[src/rtl/updown_pc.sv]
// Up/down counter with parallel load, selectable wrap or saturate behaviour,
// registered terminal-count pulse and saturation-refusal flag.
module updown_pc #(
    parameter int unsigned WIDTH = 8
) (
    input  logic             clk,
    input  logic             reset,
    input  logic             en,
    input  logic             up,
    input  logic             load,
    input  logic [WIDTH-1:0] load_val,
    input  logic             sat,
    output logic [WIDTH-1:0] qout,
    output logic [WIDTH-1:0] qnout,
    output logic             tc,
    output logic             blocked
);

    localparam logic [WIDTH-1:0] AllOnes = {WIDTH{1'b1}};
    localparam logic [WIDTH-1:0] Zero    = {WIDTH{1'b0}};
    localparam logic [WIDTH-1:0] One     = {{(WIDTH-1){1'b0}}, 1'b1};

    logic [WIDTH-1:0] cnt_q, cnt_d;
    logic             tc_q, tc_d;
    logic             blocked_q, blocked_d;

    logic             at_edge;     // a step from here in this direction would wrap
    logic             near_edge;   // a step from here lands exactly on the boundary
    logic [WIDTH-1:0] stepped;

    always_comb begin
        at_edge   = up ? (cnt_q == AllOnes) : (cnt_q == Zero);
        near_edge = up ? (cnt_q == (AllOnes - One)) : (cnt_q == One);
        stepped   = up ? (cnt_q + One) : (cnt_q - One);
    end

    always_comb begin
        cnt_d     = cnt_q;
        tc_d      = 1'b0;
        blocked_d = 1'b0;
        if (load) begin
            cnt_d = load_val;
        end else if (en) begin
            if (at_edge && sat) begin
                blocked_d = 1'b1;
            end else begin
                cnt_d = stepped;
                // Wrap mode pulses on the wrap itself; saturate mode on reaching the rail.
                tc_d  = sat ? near_edge : at_edge;
            end
        end
    end

    always_ff @(posedge clk) begin
        if (reset) begin
            cnt_q     <= Zero;
            tc_q      <= 1'b0;
            blocked_q <= 1'b0;
        end else begin
            cnt_q     <= cnt_d;
            tc_q      <= tc_d;
            blocked_q <= blocked_d;
        end
    end

    assign qout    = cnt_q;
    assign qnout   = ~cnt_q;
    assign tc      = tc_q;
    assign blocked = blocked_q;

endmodule
[config.mk]
export PLATFORM = asap7
export DESIGN_NAME = updown_pc
export DESIGN_NICKNAME = d
export VERILOG_FILES = /design/src/rtl/updown_pc.sv
export SDC_FILE = /design/constraint.sdc
export NUM_CORES = 1
export LEC_CHECK = 0
export ABC_AREA = 1
export CORE_UTILIZATION = 52
export CORNER = BC
export DETAILED_ROUTE_END_ITERATION = 8
export DONT_BUFFER_PORTS = 1
export PLACE_DENSITY = 0.7
export SLEW_MARGIN = 10
export SYNTH_ARGS = -nofsm -noshare
export SYNTH_HDL_FRONTEND = slang
export SYNTH_SLANG_ARGS = --single-unit
[constraint.sdc]
# times in ps, capacitances in fF
create_clock -name clk -period 220 [get_ports clk]
set_input_delay 22 -clock clk [delete_from_list [all_inputs] [get_ports clk]]
set_output_delay 22 -clock clk [all_outputs]
set_load 5 [all_outputs]
==> results of run 1 <==
-- layout by cell type, fill, tap and decap left out, drive strengths merged --
cell,count
NAND3,7
XOR2,6
AOI21,14
OA21,5
AND2,4
INV,21
BUF,17
AOI22,1
OAI21,8
NOR2,22
AND4,2
DFFHQN,10
AO21,2
NAND2,18
AND3,2
-- stage by stage --
stage / power [mW] / std cells
6_report: 0.246 / 177
5_1_grt: 0.253 / 177
4_1_cts: 0.246 / 176
3_5_place_dp: 0.190 / 170
3_3_place_gp: 0.189 / 170
2_1_floorplan: 0.180 / 125
-- layer usage --
metal	vias to the layer above	GRT usage	wire [um]
M7	-	0	0
M6	0	0	0
M5	0	0.0310	16
M4	19	0.0351	34
M3	62	0.148	139
M2	547	0.140	98
M1	421	-	-
-- cells by family after synthesis --
family,count (synthesis),synth area share
simple gates,55,0.422
flops,10,0.193
buf+inv,24,0.0965
xor+xnor,6,0.0637
compound gates,30,0.225
-- how the worst max path moves through the flow --
stage               cells past startpoint  endpoint  startpoint  slack, ps
global route                            8   qout[6]     qout[1]         16
floorplan                               8   qout[7]     qout[1]         15
global placement                        7   qout[4]     qout[1]         25
detailed placement                      8   qout[0]     qout[1]         21
CTS                                     8   qout[0]     qout[1]         24
finish                                  8   qout[0]     qout[1]         23
-- sequential cells by signal, indices dropped and copies added, names as in the netlist --
signal and count:
tc 1, qout 8, blocked 1
-- critical path: stages (launching register included) --
cell and delay (ps):
DFFHQNx1 60, NOR2x2 30, NAND2x2 13, NOR2x2 10, NAND2x1 8, AOI21x1 18, NOR2x2 21, AOI21x1 12
OA21x2 16
-- power by group through the flow --
stage / clock, mW / combinational, mW / sequential, mW
floorplan: 0 / 0.0865 / 0.0936
global placement: 0 / 0.103 / 0.0856
detailed placement: 0 / 0.104 / 0.0858
CTS: 0.0570 / 0.106 / 0.0835
global route: 0.0598 / 0.109 / 0.0839
finish: 0.0566 / 0.106 / 0.0834
-- final cells by class --
| class | count | share of cell area |
|---|---|---|
| flip-flops and latches | 10 | 0.168 |
| well taps | 38 | 0.0640 |
| clock buffers | 4 | 0.0194 |
| inverters | 21 | 0.0657 |
| repair buffers | 13 | 0.0631 |
| multi-input cells | 91 | 0.620 |
-- repair_timing --
item,4_1_cts,5_1_grt
endpoints found under the hold margin,5,1
hold buffers,2,1
gates resized for setup,0,0
endpoints found under the setup margin,0,0
==> metrics, run 1 <==
Fin Hold WS approximately 2.8 ps; hold worst-path end qout[1]; Syn. warnings 1; initial DRC count 16; # diodes 0; CP Class reg -> reg; DRT Wirelength 289 um; HP Start load; CTS Buffer Depth 2; Rows 19; switching power 0.103 mW; DR DRC count 0; period utilization 0.896; PwrDens between 10,000 and 15,000 nW/um2; Final Util 0.632; crit path time final approximately 200 ps; Internal about 0.14 mW; Leakage approximately 11 nW; 1st-pass router iterations 2; I/O Pins 32; CTS root buffer BUFx2; crit-path max FO 6; number of library cell types mapped by synthesis 24; Peak supply drop around 6.6 mV; Synth Cell Area 15.1 um2; combinational fraction of design power 0.430; Worst-Skew Late Latency about 30 ps; H-tree Lvls 1; register bit count reported by yosys 10; maxcap violations 0; CTS tree done; area delta synth->final 14.7%; Synth Net Count about 140; Syn Area/Cell 0.121 um2; Flop pwr share 0.340; GRT Overall Usage 0.0726; final setup violation count 0; vias after detailed routing about 1,000; gpl congestion ~0.5; Clock Power Share 0.231; FF/Latch Area roughly 2.9 um2; post-synthesis sequential area ratio 0.193; antenna-violating nets left 0; Die Height between 7 and 8 um; Worst Reg2Reg Path Length in Cells 8; Syn Inst Count approximately 130; Multi-input gate area 10.7 um2; Nets approximately 150; Async S/R FF share, synth 0; fmax a little over 5000 MHz; Critical R2R Capture qout[0]; Reg clk slew, reported paths roughly 17 ps; ys flop type DFFHQNx1; arrival time worst endpoint 220 ps; vias per std cell 5.93; Fillers approximately 170; WL/cell approximately 1.6 um; hold path cells 2; first-pass GRT wire length around 470 um; Hold Crit Class in -> reg; cell taking the most area after synthesis DFFHQNx1; Worst EP required ~240 ps; Slew HR 0.816; status completed; Clock Sinks 10; synth top area cells DFFHQNx1 19%, AOI21x1 11%, NOR2x2 9.7%, NAND2x1 7.5%, NOR2x1 6.9%; Final Hold Viols 0; Worst Max-Slew Pin Slew between 50 and 60 ps; number of post-CTS setup repair buffers 0; largest net degree at the start of global routing 9; fin worst setup slack between 20 and 25 ps; Placement Cell Area between 15 and 20 um2; Max Slew Vio Count 0; startpoint types flop; Post-Route Skew roughly 1.7 ps; Die Width between 7 and 8 um; total CTS buffers 3; setup slack, reg-to-reg 23 ps; sw frac 0.420; share of layout cells above drive strength 1 0.396; top-count cell post-synth INVx1; vias in the first global route roughly 1,100; Initial Utilization 0.551; DP Worst Slack roughly 21 ps; Die Area approximately 55 um2; Core ar. roughly 27 um2; reg2reg start qout[1]; Yosys top cell area share 0.193; DP Wirelength between 200 and 250 um; Finished Cell Area about 17 um2; setup tns final 0 ps; GRT overflow 0; crit path capture type flop; RSZ-0062 raised after global routing false; most instantiated cells after synthesis 15 x INVx1, 14 x AOI21x1, 13 x NAND2x1; Port Buffers 0
Note: power is estimated with default switching activity, not from simulation.
==> run 2, diff against run 1 <==
Settings changed: ABC_AREA 1 to not set.
==> run 2 against run 1 <==
  * Hold slack got worse by 1.2 ps
  * Combinational power fell by 6%
  * Critical endpoint is now qout[5]
  * Flip-flop and latch count unchanged
  * Final cell count fell by 2.3%
  * Clock-buffer cell count unchanged
  * Clock skew decreased by 0.26 ps
  * Fmax grew 0.19%
  * Synthesized area fell by 7.3%
  * Power decreased by 2.8%
  * Routed wire length is 5.5% higher
==> metrics, run 2 <==
Core ar. 24.9 um2; Port Buffers 0; commonest non-fill, non-tap cell in the layout BUFx3; GRT Overall Usage 0.0750; ys flop type DFFHQNx1; post-synthesis compound-gate area fraction 0.152; I/O Pins 32; WL/cell roughly 1.8 um; Initial Utilization 0.561; Final Util 0.653; Syn Inst Count approximately 120; largest net degree at the start of global routing 18; period utilization 0.894; GRT M3 Usage 0.142; crit path capture type flop; Syn Area/Cell about 0.12 um2; DRT Wirelength approximately 300 um; Yosys top cell area share 0.208; Post-Route Skew approximately 1.4 ps; Worst-Skew Late Latency between 20 and 30 ps; gpl congestion about 0.53; CTS Buffer Depth 2; Synth Net Count about 130; H-tree Lvls 1; most instantiated cells after synthesis 14 x INVx1, 14 x OR3x1, 11 x AND3x1; final setup violation count 0; CTS tree done; Synth Cell Area 14.0 um2; Nets about 150; status completed; Hold Crit Class in -> reg; post-synthesis simple-gate area fraction 0.431; maxcap violations 0; vias after detailed routing about 1,200; adder-cell area share of the yosys netlist 0; register bit count reported by yosys 10; CTS root buffer BUFx2; fmax slightly above 5000 MHz; RSZ-0062 raised after global routing false; total CTS buffers 3; GRT overflow 0; Finished Cell Area between 15 and 20 um2; number of library cell types mapped by synthesis 33; number of post-CTS setup repair buffers 0; arrival time worst endpoint between 200 and 250 ps; grt M4 use 0.0410; antenna-violating nets left 0; Fin Hold WS 1.55 ps; setup tns final 0 ps; Reg clk slew, reported paths around 16 ps; crit path time final approximately 200 ps; startpoint types flop; Max Slew Vio Count 0; cell taking the most area after synthesis DFFHQNx1; Async S/R FF share, synth 0; 1st-pass router iterations 4; most frequent cells in the layout 20 x BUFx3, 14 x OR3x1, 11 x INVx1, 11 x AND3x1, 10 x DFFHQNx1; Rows 18; vias in the first global route about 1,100; Worst Max-Slew Pin Slew 50.2 ps; synth top area cells DFFHQNx1 21%, OR3x1 8.8%, AND3x1 6.9%, AND4x1 5.8%, BUFx6f 5.2%; Syn. warnings 1; first-pass GRT wire length approximately 490 um; DR DRC count 0; Final Total Pwr between 0.2 and 0.25 mW; Placement Cell Area about 16 um2; post-synthesis sequential area ratio 0.208; Peak supply drop about 5.1 mV; Die Height around 7.2 um; CP Class reg -> reg; M2 usage 0.158; Leakage 10.6 nW; crit-path max FO 6; Die Width ~7.2 um; area delta synth->final 16.4%; GR peak layer M2; PwrDens about 15,000 nW/um2; # diodes 0; number of flip-flops in the largest register 8; Die Area between 50 and 60 um2; XOR/XNOR Fraction of Synth Area 0.0573; Final Hold Viols 0; vias per std cell 6.85; Clock Sinks 10; Slew HR 0.843; largest family of logic cells by synthesized area simple AND/OR/NAND/NOR gates; Worst EP required between 200 and 250 ps; DP Wirelength ~240 um; share of layout cells above drive strength 1 0.409; initial DRC count 9
==> run 2: changes by cell type after synthesis, moves of 6 or more <==
cell / before / now
OR3x1: 0 / 14
AOI21x1: 14 / 1
NAND2x1: 13 / 1
AND3x1: 2 / 11
NOR2x2: 10 / 1
AND4x1: 1 / 8
NOR2x1: 12 / 6
OAI21x1: 8 / 2
==> run 2: power by group <==
part           switching (mW)  leakage [nW]  total (mW)  internal, mW
Clock                  0.0267         0.217      0.0559        0.0292
Sequential            0.00855          1.62      0.0834        0.0749
Combinational          0.0531          8.77      0.0994        0.0464
==> run 2: final timing paths <==
check / slack [ps] / cells after the start / start / end
worst min-delay path: 2 / 2 / en / tc
worst max register to register: 23 / 6 / qout[3] / qout[5]
worst max-delay path: 23 / 6 / qout[3] / qout[5]
worst min register to register: 68 / 3 / qout[6] / qout[6]
==> run 2: through the flow <==
stage / worst slack, ps / std cells
after floorplan: 0.684 / 119
after global placement: 19.7 / 165
after detailed placement: 20.1 / 165
after CTS: 24.1 / 172
after global routing: 18.8 / 173
final: 23.3 / 173
==> run 2: kinds of logic (layout without fill, tap and decap cells) <==
group           Yosys count  after routing
xor+xnor                  5              5
flops                    10             10
simple gates             59             59
compound gates           17             17
buf+inv                  28             46
==> run 2: cell type report <==
type | instances | area [um2]
clock buffers | 4 | 0.335
repair buffers | 24 | 2.04
flip-flops and latches | 10 | 2.92
fillers | 150 | 8.65
inverters | 18 | 0.977
multi-input cells | 81 | 8.97
well taps | 36 | 1.05
==> run 2: critical path, cell delays in order, from the launching register on <==
cell and delay, ps:
DFFHQNx1 51, BUFx3 27, AND3x1 21, AND4x1 27, OR2x2 19, AND5x1 30
OR3x1 14
==> run 2: repair_timing <==
| item | CTS | global route |
|---|---|---|
| gates resized for setup | 0 | 0 |
| hold endpoints to repair | 3 | 1 |
| hold buffers | 3 | 1 |
==> run 2: per-layer routing <==
layer	part of all wire	wire length, um	up-vias
M1	-	-	463
M2	0.35	107	597
M3	0.46	140	105
M4	0.14	43	20
M5	0.046	14	0
M6	0	0	0
M7	0	0	-
